**src/rtl/board_input_conditioner_pkg.sv**
```systemverilog
// rtl/board_input_conditioner_pkg.sv - shared board constants for the input conditioner
// Purpose : default debounce length and switch-bank width, bit positions of the
//           conditioned inputs inside the internal raw/stable vectors, and the
//           debounce counter width helper.
// Ports   : none (package).
package board_input_conditioner_pkg;

   // 10 ms at 100 MHz
   localparam int unsigned DEBOUNCE_CYCLES_DEF = 1000000;
   localparam int unsigned N_SW_DEF            = 10;

   // Layout of the internal per-bit vector: stop, debug view, then the switch bank.
   localparam int unsigned BIT_STOP     = 0;
   localparam int unsigned BIT_DEBUG_DM = 1;
   localparam int unsigned BIT_SW_BASE  = 2;
   localparam int unsigned N_EXTRA_BITS = 2;

   // Counter must hold 0..cycles-1; never narrower than one bit.
   function automatic int unsigned cnt_width(input int unsigned cycles);
      return (cycles < 2) ? 1 : $clog2(cycles);
   endfunction

endpackage

```
**src/rtl/board_input_conditioner_debounce_bit.sv**
```systemverilog
// rtl/board_input_conditioner_debounce_bit.sv - one-bit synchronizer + debounce counter
// Purpose : brings one raw asynchronous input into clk_i through two flops and
//           only accepts a new level after it has held for DEBOUNCE_CYCLES cycles.
// Ports   : clk_i    - clock, rising edge
//           rst_ni   - asynchronous active-low reset
//           raw_i    - raw asynchronous input
//           stable_o - debounced level (register output)
module debounce_bit
   import board_input_conditioner_pkg::*;
#(
   parameter int unsigned DEBOUNCE_CYCLES = DEBOUNCE_CYCLES_DEF
) (
   input  logic clk_i,
   input  logic rst_ni,
   input  logic raw_i,
   output logic stable_o
);

   localparam int unsigned     CW       = cnt_width(DEBOUNCE_CYCLES);
   localparam logic [CW-1:0]   CNT_LAST = CW'(DEBOUNCE_CYCLES - 1);

   logic          sync1_q;
   logic          sync2_q;
   logic          stable_q, stable_d;
   logic [CW-1:0] cnt_q, cnt_d;

   // Any agreement clears the count, so a bounce restarts the full wait.
   // On the last count the new level is taken and the count clears together.
   always_comb begin
      stable_d = stable_q;
      cnt_d    = '0;
      if (sync2_q != stable_q) begin
         if (cnt_q == CNT_LAST) begin
            stable_d = sync2_q;
         end else begin
            cnt_d = cnt_q + 1'b1;
         end
      end
   end

   always_ff @(posedge clk_i or negedge rst_ni) begin
      if (!rst_ni) begin
         sync1_q  <= 1'b0;
         sync2_q  <= 1'b0;
         stable_q <= 1'b0;
         cnt_q    <= '0;
      end else begin
         sync1_q  <= raw_i;
         sync2_q  <= sync1_q;
         stable_q <= stable_d;
         cnt_q    <= cnt_d;
      end
   end

   assign stable_o = stable_q;

endmodule

```
**src/rtl/board_input_conditioner.sv**
```systemverilog
// rtl/board_input_conditioner.sv - debounce of stop button, debug switch and switch bank
// Purpose : every raw board input gets its own debounce_bit; the stop level
//           also yields a rising-edge pulse and the switch bank a change pulse.
// Ports   : clk_board      - board clock, rising edge
//           rst_n          - asynchronous active-low reset
//           stop_raw       - raw stop push-button
//           debug_dm_raw   - raw data-memory debug-view switch
//           switch_raw     - raw slide switches [N_SW]
//           stop           - debounced stop level
//           stop_rise      - one-cycle pulse on debounced stop 0->1
//           debug_dm       - debounced debug-view level
//           switch_out     - debounced switch levels [N_SW]
//           switch_changed - one-cycle pulse when any switch_out bit changes
module board_input_conditioner
   import board_input_conditioner_pkg::*;
#(
   parameter int unsigned DEBOUNCE_CYCLES = DEBOUNCE_CYCLES_DEF,
   parameter int unsigned N_SW            = N_SW_DEF
) (
   input  logic            clk_board,
   input  logic            rst_n,
   input  logic            stop_raw,
   input  logic            debug_dm_raw,
   input  logic [N_SW-1:0] switch_raw,
   output logic            stop,
   output logic            stop_rise,
   output logic            debug_dm,
   output logic [N_SW-1:0] switch_out,
   output logic            switch_changed
);

   localparam int unsigned NB = N_SW + N_EXTRA_BITS;

   logic [NB-1:0]   raw_vec;
   logic [NB-1:0]   stable_vec;
   logic            stop_prev_q;
   logic [N_SW-1:0] sw_prev_q;

   assign raw_vec[BIT_STOP]              = stop_raw;
   assign raw_vec[BIT_DEBUG_DM]          = debug_dm_raw;
   assign raw_vec[BIT_SW_BASE +: N_SW]   = switch_raw;

   for (genvar i = 0; i < NB; i++) begin : g_bit
      debounce_bit #(
         .DEBOUNCE_CYCLES(DEBOUNCE_CYCLES)
      ) u_debounce_bit (
         .clk_i   (clk_board),
         .rst_ni  (rst_n),
         .raw_i   (raw_vec[i]),
         .stable_o(stable_vec[i])
      );
   end

   assign stop       = stable_vec[BIT_STOP];
   assign debug_dm   = stable_vec[BIT_DEBUG_DM];
   assign switch_out = stable_vec[BIT_SW_BASE +: N_SW];

   // Previous values reset to the same 0 as the stable registers, so neither
   // reset assertion nor release can create a pulse.
   always_ff @(posedge clk_board or negedge rst_n) begin
      if (!rst_n) begin
         stop_prev_q <= 1'b0;
         sw_prev_q   <= '0;
      end else begin
         stop_prev_q <= stop;
         sw_prev_q   <= switch_out;
      end
   end

   assign stop_rise      = stop & ~stop_prev_q;
   assign switch_changed = |(switch_out ^ sw_prev_q);

endmodule

```
**config.mk**
```make
export PLATFORM = ihp-sg13g2
export DESIGN_NAME = board_input_conditioner
export DESIGN_NICKNAME = d
export VERILOG_FILES = /design/src/rtl/board_input_conditioner_pkg.sv /design/src/rtl/board_input_conditioner_debounce_bit.sv /design/src/rtl/board_input_conditioner.sv
export SDC_FILE = /design/constraint.sdc
export NUM_CORES = 1
export LEC_CHECK = 0
export BUFFER_PORTS_ARGS = -buffer_cell sg13g2_buf_2
export CORE_MARGIN = 22
export CORE_UTILIZATION = 38
export CTS_BUF_LIST = sg13g2_buf_4 sg13g2_buf_8
export CTS_CLUSTER_SIZE = 8
export DETAILED_ROUTE_END_ITERATION = 16
export PLACE_DENSITY = 0.51
export SLEW_MARGIN = 5
export SYNTH_ARGS = -nofsm -noshare
export SYNTH_HDL_FRONTEND = slang
export SYNTH_SLANG_ARGS = --single-unit
```
**constraint.sdc**
```tcl
create_clock -name clk_board -period 3.6 [get_ports clk_board]
set_clock_uncertainty 0.05 [all_clocks]
set_input_delay 0.36 -clock clk_board [delete_from_list [all_inputs] [get_ports clk_board]]
set_output_delay 0.36 -clock clk_board [all_outputs]
set_load 0.01 [all_outputs]
```
==> impl_metrics.toml, run 1 <==
[critical_path]
regToRegSetupSlack_ns = 2.02
cp-end-kind = "output pin"
cp_top_family = "simple AND/OR/NAND/NOR gates"
arrival_ns = 1.32
critPathMaxFanout = 5
r2r-start = "g_bit[9].u_debounce_bit.cnt_q[0]$_DFF_PN0_"
critical_path_buf_inv_count = 1
reg2reg_to = "g_bit[9].u_debounce_bit.cnt_q[17]$_DFF_PN0_"
crit_path_cell_trace = "xor2_1 > nor4_1 > nand4_1 > buf_2"
required_ns = 3.19
crit_type = "reg -> out"
setup.worst_path.end = "switch_changed"
cpMaxStageDelayCell = "nor4_1"
max_stage_delay_ns = 0.29
start_kind = "flop"
rr_worst_depth = 5
path_depth = 4
startpoint = "g_bit[4].u_debounce_bit.stable_o$_DFFE_PN0P_"

[floorplanning]
die_width_um = 304
die_y_um = 304
nWellTaps = 0
start_util_pct = 38.5
io_pins = 28
die_area_mm2 = 0.0926
core-area_mm2 = 0.0669
fp-row-count = 68

[grt]
overflow = 0
grt_pass1_vias = 10200
grt_max_degree = 9
grt_usage_pct = 5.25
antenna_found_initial = 0
grt_pass1_wl_mm = 61.6

[synthesis]
syn_area_mm2 = 0.0257
synth_warnings = 1
syn_inst = 1440
syn_nets = 1454
synth_most_common_cell = "dfrbpq_1"
synth_ff_type = "dfrbpq_1"
synth_cell_types = 32
synth_area_per_cell_um2 = 17.9
synth_top_area_share_pct = 54.6
synthTopCellsByArea = "dfrbpq_1 55%, xnor2_1 6.3%, nor2_1 5.4%, xor2_1 4.0%, nand4_1 3.4%"
synth_top_area_cell = "dfrbpq_1"
synthTopCellsByCount = "287 x dfrbpq_1, 190 x nor2_1, 112 x xnor2_1, 92 x buf_1, 80 x nand4_1"
yosysSeqAreaShare_pct = 54.6
ys_ff_latch = 287

[cts]
cts_setup_buffers = 0
holdBufCountCts = 0
path_clk_slew_ns = 0.03
insertion_delay_ns = 0.29
clk_path_buf_depth = 3
clock-sinks = 287
cts-root-buf = "buf_8"
htreeDepth = 3
cts_buffers = 45
cts_resized = 0
cts_tree = "done"

[sta]
max_slew_margin_pct = 82.4
setup_viol = 0
rsz0062_at_grt = "no"
setup_tns_ns = 0
fin_crit_sh_pct = 48.0
finalHoldViolations = 0
worst_slack_ns = 1.87
fmax_mhz = 578
hold-worst-slack_ns = 0.107
drv_fanout = 0
min_period_ns = 1.73
max_slew.worst_pin.slew_ns = 0.442
finalMaxSlewViolations = 0

[cells_and_area]
area_growth_pct = 4.21
stdcell_count = 1487
antenna_cells = 0
drive_gt1_share_pct = 5.78
nFillCells = 4070
utilization_pct = 40.1
nNetsFinal = 1498
fin_area_mm2 = 0.0268

[run]
cap_violations = 0

[power]
total_power_mw = 6.29
p_leak_nw = 2610
powerDensity_mw_per_mm2 = 234
ir_drop_mv = 2.91

[hold_path]
min_path_type = "in -> reg"

[drt]
drtPass1Iterations = 4
drt_iter0_drc = 420
postRouteWirelength_mm = 36.9
ant_nets = 0
viasPerCell = 6.59
vias = 9797
wl_per_cell_um = 24.8
drcViolationCount = 0

[place]
dp_slack_ns = 1.85
io_buffers = 27
globalplace.congestion = 0.480
post-place-cells = 1437
dp_hpwl_mm = 26.0
place_area_mm2 = 0.0257

[run_status]
outcome = "complete, no violations"
kinds of logic after synthesis:
family / count (synthesis) / share of synthesized area, %
AO/OA/AOI/OAI: 131 / 5.23
XOR/XNOR: 183 / 10.3
buffers and inverters: 175 / 4.92
flip-flops: 287 / 54.6
multiplexers: 13 / 0.916
AND/OR/NAND/NOR: 651 / 24.0
routing by layer:
layer   wire [um]  global-route usage [%]  share of wire [%]
Metal4        253                       0               0.69
Metal5          0                       0                  0
Metal2      19700                    12.4                 53
Metal3      17000                    8.96                 46
registers in the layout, indices dropped and copies added, names as in the netlist:
signal                         cells
g_bit.u_debounce_bit.cnt_q       240
stop_prev_q                        1
g_bit.u_debounce_bit.sync1_q      12
sw_prev_q                         10
g_bit.u_debounce_bit.sync2_q      12
g_bit.u_debounce_bit.stable_o     12
where the power goes:
part | switching [mW] | total (mW) | internal (mW)
logic | 0.0808 | 0.116 | 0.0351
registers | 0.0291 | 4.38 | 4.35
clock network | 0.787 | 1.79 | 1.00
total | 0.897 | 6.29 | 5.39
worst register-to-register path: cells and delay by family, from the launching register on:
family          cells  stage delay [ns]
compound gates      1             0.13
buf+inv             1             0.16
flops               1             0.23
simple gates        3             0.87
area by class of cell:
| cell class | instances | area [um^2] | share of cell area, % |
|---|---|---|---|
| multi-input cells | 978 | 10400 | 38.8 |
| clock buffers | 49 | 1160 | 4.31 |
| flip-flops and latches | 287 | 14100 | 52.4 |
| clock inverters | 1 | 5.44 | 0.0203 |
| repair buffers | 112 | 862 | 3.21 |
| inverters | 60 | 327 | 1.22 |
worst min-delay path by stage:
stage	from	slack, ns	cells past startpoint	to
6_report	switch_raw[8]	0.11	1	g_bit[10].u_debounce_bit.sync1_q$_DFF_PN0_
5_1_grt	switch_raw[8]	0.05	1	g_bit[10].u_debounce_bit.sync1_q$_DFF_PN0_
4_1_cts	switch_raw[8]	0.06	1	g_bit[10].u_debounce_bit.sync1_q$_DFF_PN0_
3_5_place_dp	g_bit[2].u_debounce_bit.sync1_q$_DFF_PN0_	0.13	0	g_bit[2].u_debounce_bit.sync2_q$_DFF_PN0_
3_3_place_gp	g_bit[5].u_debounce_bit.sync1_q$_DFF_PN0_	0.13	0	g_bit[5].u_debounce_bit.sync2_q$_DFF_PN0_
2_1_floorplan	g_bit[0].u_debounce_bit.sync1_q$_DFF_PN0_	0.13	0	g_bit[0].u_debounce_bit.sync2_q$_DFF_PN0_
cell usage in the layout (no fill, tap or decap), drive strengths merged, types with 9 or more instances in the layout:
cell / instances
dfrbpq: 287
nor2: 191
buf: 161
xnor2: 112
nand4: 80
nand3: 74
xor2: 71
nor4: 66
nand2: 62
inv: 61
o21ai: 56
a21oi: 42
nor3: 38
or3: 29
and2: 22
a221oi: 21
and4: 20
nor2b: 17
and3: 13
nand3b: 13
or4: 13
mux2: 13
a21o: 12
nand2b: 9
No activity file was read; power rests on OpenSTA's default activity.
==> run 2: changes to the inputs <==
- ABC_AREA: not set -> 1
- PLACE_DENSITY: 0.51 -> 0.54
- clock period: 3.6 -> 1.4 ns (I/O delays scaled with it)
==> run 2 against run 1 <==
Effect of this change: register-to-register slack worse by 2.2 ns; synthesized area decreased by 10%; critical endpoint is now g_bit[11].u_debounce_bit.cnt_q[17]$_DFF_PN0_; final cell count grew 24%; die area is 8.8% lower; the flow now finishes with violations (negative setup slack); combinational power rose to 3.5 times the previous value; global-route usage increased by 0.21 points; worst setup slack worse by 2.1 ns; non-clock buffer count is 320 higher; sequential power increased to 2.6 times the previous value; utilization rose by 6.6 points.
==> impl_metrics.toml, run 2 <==
[place]
post-place-cells = 1655
globalplace.congestion = 0.473
io_buffers = 27
dp_slack_ns = -0.197
dp_hpwl_mm = 24.2
place_area_mm2 = 0.0254

[cts]
cts_tree = "done"
clk_path_buf_depth = 3
path_clk_slew_ns = 0.03
insertion_delay_ns = 0.29
cts_buffers = 45
cts-root-buf = "buf_8"
htreeDepth = 3
clock-sinks = 287

[sta]
hold-worst-slack_ns = 0.0514
finalHoldViolations = 0
max_slew_margin_pct = 90.4
worst_slack_ns = -0.205
max_slew.worst_pin.slew_ns = 0.241
setup_viol = 74
fin_crit_sh_pct = 115
fmax_mhz = 623
rsz0062_at_grt = "yes"
min_period_ns = 1.61
finalMaxSlewViolations = 0
drv_fanout = 0
setup_tns_ns = -8.72

[cells_and_area]
regArea_mm2 = 0.0141
drive_gt1_share_pct = 19.6
fin_area_mm2 = 0.0283
antenna_cells = 0
final_common_cell = "buf_1"
nFillCells = 3582
multi_input_area_mm2 = 0.00821
stdcell_count = 1838
nNetsFinal = 1849
area_growth_pct = 22.4
final_cell_mix = "324 x buf_1, 260 x dfrbpq_1, 232 x nor2_1"
regMostFlops = "g_bit.u_debounce_bit.cnt_q"
largest_reg_flops = 240

[floorplanning]
core-area_mm2 = 0.0605
die_y_um = 291
nWellTaps = 0
start_util_pct = 38.2
io_pins = 28
die_width_um = 291
fp-row-count = 65
die_area_mm2 = 0.0844

[critical_path]
startpoint = "g_bit[11].u_debounce_bit.cnt_q[0]$_DFF_PN0_"
start_kind = "flop"
r2r-start = "g_bit[11].u_debounce_bit.cnt_q[0]$_DFF_PN0_"
critPathMaxFanout = 4
arrival_ns = 1.72
cp-end-kind = "flop"
required_ns = 1.52
crit_type = "reg -> reg"

[drt]
routed.top_layer = "Metal4"
drtPass1Iterations = 4
vias = 9969
postRouteWirelength_mm = 35.1
drt_iter0_drc = 321
wl_metal3_mm = 14.8
viasPerCell = 5.42
drcViolationCount = 0
wl_metal2_mm = 20.1
wl_metal4_um = 290
wl_per_cell_um = 19.1
ant_nets = 0

[power]
p_leak_nw = 2140
ir_drop_mv = 14.1
powerDensity_mw_per_mm2 = 574

[grt]
overflow = 0
antenna_found_initial = 0
grt_usage_pct = 5.47
grt_max_degree = 9
grt_pass1_wl_mm = 58.6
grt_pass1_vias = 10300

[run_status]
violations = "negative setup slack"
outcome = "complete, but fails checks"

[synthesis]
synth_area_per_cell_um2 = 16.7
synth_comb_area_leader = "simple AND/OR/NAND/NOR gates"
synth_mux_area_share_pct = 0.943
syn_area_mm2 = 0.0231
synth_top_area_cell = "dfrbpq_1"
synth_most_common_cell = "dfrbpq_1"
synth_warnings = 1
synthTopCellsByArea = "dfrbpq_1 61%, nor2_1 8.4%, nor3_1 8.0%, inv_1 5.0%, nand2_1 3.8%"
ys_ff_latch = 287
synth_top_area_share_pct = 60.9
synth_ff_type = "dfrbpq_1"
synth_compound_area_share_pct = 1.10
synth_cell_types = 24
syn_inst = 1380
synthTopCellsByCount = "287 x dfrbpq_1, 268 x nor2_1, 213 x inv_1, 204 x nor3_1, 121 x nand2_1"
syn_nets = 1394
synth_xor_area_share_pct = 1.45
synth_simple_gate_area_share_pct = 29.9
yosysSeqAreaShare_pct = 60.9

[run]
cap_violations = 0

[hold_path]
min_path_type = "in -> async"
-- run 2: changes by cell type in the layout (fill, tap and decap cells not counted), sizes merged, moves of 64 or more --
cell,change
buf,+308
inv,+153
nand2,+64
nor2,+80
nor3,+201
xnor2,-102
-- run 2: layout make-up --
cell class                 instances  share of cell area [%]
clock buffer                      49                    4.09
sequential                       287                    49.9
inverter                         213                    4.31
multi-input combinational        856                    29.0
timing repair buffer             432                    12.6
clock inverter                     1                  0.0193
-- run 2: final timing paths --
kind                                                                end  slack [ns]  cells after the start
max                        g_bit[11].u_debounce_bit.cnt_q[17]$_DFF_PN0_       -0.21                     16
min                        g_bit[11].u_debounce_bit.cnt_q[12]$_DFF_PN0_        0.05                      1
max reg2reg                g_bit[11].u_debounce_bit.cnt_q[17]$_DFF_PN0_       -0.21                     16
min reg2reg                   g_bit[0].u_debounce_bit.sync2_q$_DFF_PN0_        0.14                      0
max in group asynchronous    g_bit[2].u_debounce_bit.cnt_q[4]$_DFF_PN0_        0.54                      5
min in group clk_board        g_bit[0].u_debounce_bit.sync2_q$_DFF_PN0_        0.14                      0
-- run 2: worst max-delay path, cell delays in order, from the launching register on --
cell and delay [ns]:
dfrbpq_2 0.18, nand3_1 0.11, nor2b_2 0.08, nand2_2 0.06
nor2b_2 0.07, nand2_2 0.06, nor2b_2 0.06, nand2_2 0.06
nor2b_2 0.06, nand2_2 0.06, nor3_2 0.10, nand2_2 0.08
nor3_2 0.13, buf_1 0.11, and2_2 0.12, nor2_2 0.03
nor2_1 0.05
-- run 2: power breakdown --
part | internal (mW) | total (mW) | switching [mW]
registers | 11.2 | 11.2 | 0.0306
logic | 0.155 | 0.409 | 0.254
clock network | 2.58 | 4.60 | 2.02
-- run 2: kinds of logic (layout without fill, tap and decap cells) --
kind of cell,Yosys count,in the layout
AO/OA/AOI/OAI,28,28
multiplexers,12,12
XOR/XNOR,23,23
buffers and inverters,237,695
flip-flops,287,287
AND/OR/NAND/NOR,793,793
-- run 2: metal layers --
layer	vias to the layer above	track usage, %
Metal5	-	0
Metal4	0	0
Metal3	52	8.87
Metal2	4316	13.5
Metal1	5601	-
-- run 2: timing repair --
| action | CTS | global route |
|---|---|---|
| endpoints found under the hold margin | 12 | 0 |
| resized for setup | 44 | 119 |
| setup buffers | 127 | 105 |
| setup endpoints to repair | 66 | 123 |
| hold buffers | 12 | 0 |
| pin swaps | 49 | 57 |
-- run 2: through the flow --
step	power, mW	util [%]
2_1_floorplan	11.4	-
3_3_place_gp	11.7	42.0
3_5_place_dp	11.7	42.0
4_1_cts	16.3	46.0
5_1_grt	16.7	46.7
6_report	16.2	46.7
==> run 3: changes to the inputs <==
- ABC_AREA: 1 -> not set
==> run 3 against run 2 <==
Effect of this change: the run now ends clean; worst setup slack improved by 0.26 ns; register-to-register slack better by 0.30 ns; first-iteration DRC count up 30%; combinational power down 14%; sequential share of layout area grew 0.91 points; global-route usage down 0.19 points; utilization decreased by 5.3 points; via count up 1.3%; clock-buffer cell count unchanged; non-clock buffer count down 238; die area up 9.6%; design area shrank 2.1%; largest cell class unchanged; highest routed layer unchanged.
==> impl_metrics.toml, run 3 (same netlist as run 1, synthesis figures left out) <==
[run_status]
outcome = "complete, no violations"

[cts]
clk_path_buf_depth = 3
htreeDepth = 3
cts_tree = "done"
cts-root-buf = "buf_8"
path_clk_slew_ns = 0.03
insertion_delay_ns = 0.29
cts_buffers = 45
clock-sinks = 287

[power]
ir_drop_mv = 6.84
p_int_mw = 13.9
sw_frac_of_total_pct = 14.4
total_power_mw = 16.2
powerDensity_mw_per_mm2 = 587
p_comb_share_pct = 2.2
clkPwrFrac_pct = 28.5
p_sw_mw = 2.34
p_leak_nw = 2570
seqPwrFrac_pct = 69.3

[sta]
max_slew_margin_pct = 85.8
drv_fanout = 0
fin_crit_sh_pct = 96.3
finalMaxSlewViolations = 0
setup_viol = 0
fmax_mhz = 742
rsz0062_at_grt = "yes"
min_period_ns = 1.35
finalHoldViolations = 0
max_slew.worst_pin.slew_ns = 0.355

[critical_path]
required_ns = 1.21
crit_type = "reg -> out"
cp-end-kind = "output pin"
regToRegSetupSlack_ns = 0.09
critPathMaxFanout = 2
arrival_ns = 1.16
start_kind = "flop"

[cells_and_area]
area_growth_pct = 7.57
utilization_pct = 41.4
drive_gt1_share_pct = 7.14
nNetsFinal = 1580
final_common_cell = "dfrbpq_1"
largest_reg_flops = 240
stdcell_count = 1569
antenna_cells = 0
regMostFlops = "g_bit.u_debounce_bit.cnt_q"
nFillCells = 4005
final_cell_mix = "283 x dfrbpq_1, 190 x nor2_1, 137 x buf_1"

[drt]
vias = 10100
ant_nets = 0
postRouteWirelength_mm = 37.3
drt_iter0_drc = 418
drtPass1Iterations = 4
viasPerCell = 6.43
wl_per_cell_um = 23.7
drcViolationCount = 0

[grt]
grt_max_degree = 9
antenna_found_initial = 0
grt_pass1_vias = 10500
grt_usage_pct = 5.27
grt_pass1_wl_mm = 62.1
overflow = 0

[place]
io_buffers = 27
dp_hpwl_mm = 26.5
globalplace.congestion = 0.475
post-place-cells = 1498

[floorplanning]
die_width_um = 304
fp-row-count = 68
io_pins = 28
die_area_mm2 = 0.0926
start_util_pct = 38.5
die_y_um = 304
core-area_mm2 = 0.0669
nWellTaps = 0

[hold_path]
min_path_type = "reg -> reg"

[run]
cap_violations = 0
## run 3: layer usage
metal	vias up	global-route usage, %	routed length (um)
Metal4	0	0	580
Metal5	-	0	0
Metal1	5450	-	-
Metal2	4510	12.7	19800
Metal3	134	8.81	16900
## run 3: cell type report
| cell class | instances | area (um^2) | share of cell area, % |
|---|---|---|---|
| clock inverters | 1 | 5.44 | 0.0197 |
| repair buffers | 194 | 1670 | 6.02 |
| multi-input cells | 978 | 10500 | 37.8 |
| inverters | 60 | 327 | 1.18 |
| clock buffers | 49 | 1160 | 4.17 |
| flip-flops and latches | 287 | 14100 | 50.8 |
## run 3: critical path: stages, from the launching register on
cell and delay, ns:
dfrbpq_2 0.19, xor2_1 0.11, nor4_2 0.16, buf_2 0.12, nand4_1 0.16, buf_2 0.14
## run 3: worst paths after layout
| path | start | endpoint | cells past startpoint |
|---|---|---|---|
| max in group asynchronous | rst_n | g_bit[3].u_debounce_bit.cnt_q[19]$_DFF_PN0_ | 6 |
| hold reg to reg | g_bit[3].u_debounce_bit.sync1_q$_DFF_PN0_ | g_bit[3].u_debounce_bit.sync2_q$_DFF_PN0_ | 0 |
| min in group asynchronous | rst_n | g_bit[8].u_debounce_bit.sync1_q$_DFF_PN0_ | 2 |
| setup reg to reg | g_bit[9].u_debounce_bit.cnt_q[0]$_DFF_PN0_ | g_bit[9].u_debounce_bit.cnt_q[15]$_DFF_PN0_ | 6 |
| hold / removal | g_bit[3].u_debounce_bit.sync1_q$_DFF_PN0_ | g_bit[3].u_debounce_bit.sync2_q$_DFF_PN0_ | 0 |
| setup / recovery | g_bit[8].u_debounce_bit.stable_o$_DFFE_PN0P_ | switch_changed | 5 |
## run 3: per-stage QoR
step | area [um^2] | TNS, ns | hold slack [ns] | setup WS, ns
4_1_cts | 27600 | -0.0175 | 0.143 | -0.0175
2_1_floorplan | 25700 | 0 | 0.122 | 0.112
5_1_grt | 27700 | -0.0902 | 0.147 | -0.0874
6_report | 27700 | 0 | 0.141 | 0.0517
3_5_place_dp | 26200 | 0 | 0.134 | 0.0711
3_3_place_gp | 26200 | 0 | 0.135 | 0.100
## run 3: power groups by stage
stage                     Sequential, mW  Clock, mW  Combinational (mW)
final                               11.3       4.63               0.352
after CTS                           11.3       4.76               0.364
after global routing                11.3       5.04               0.400
after floorplan                     11.3          0               0.157
after global placement              11.4          0               0.337
after detailed placement            11.4          0               0.338
## run 3: repair_timing
item	in CTS	in global routing
endpoints found under the hold margin	13	0
resized for setup	7	3
setup buffers	3	5
pin swaps	6	2
hold buffers	13	0
endpoints found under the setup margin	1	6
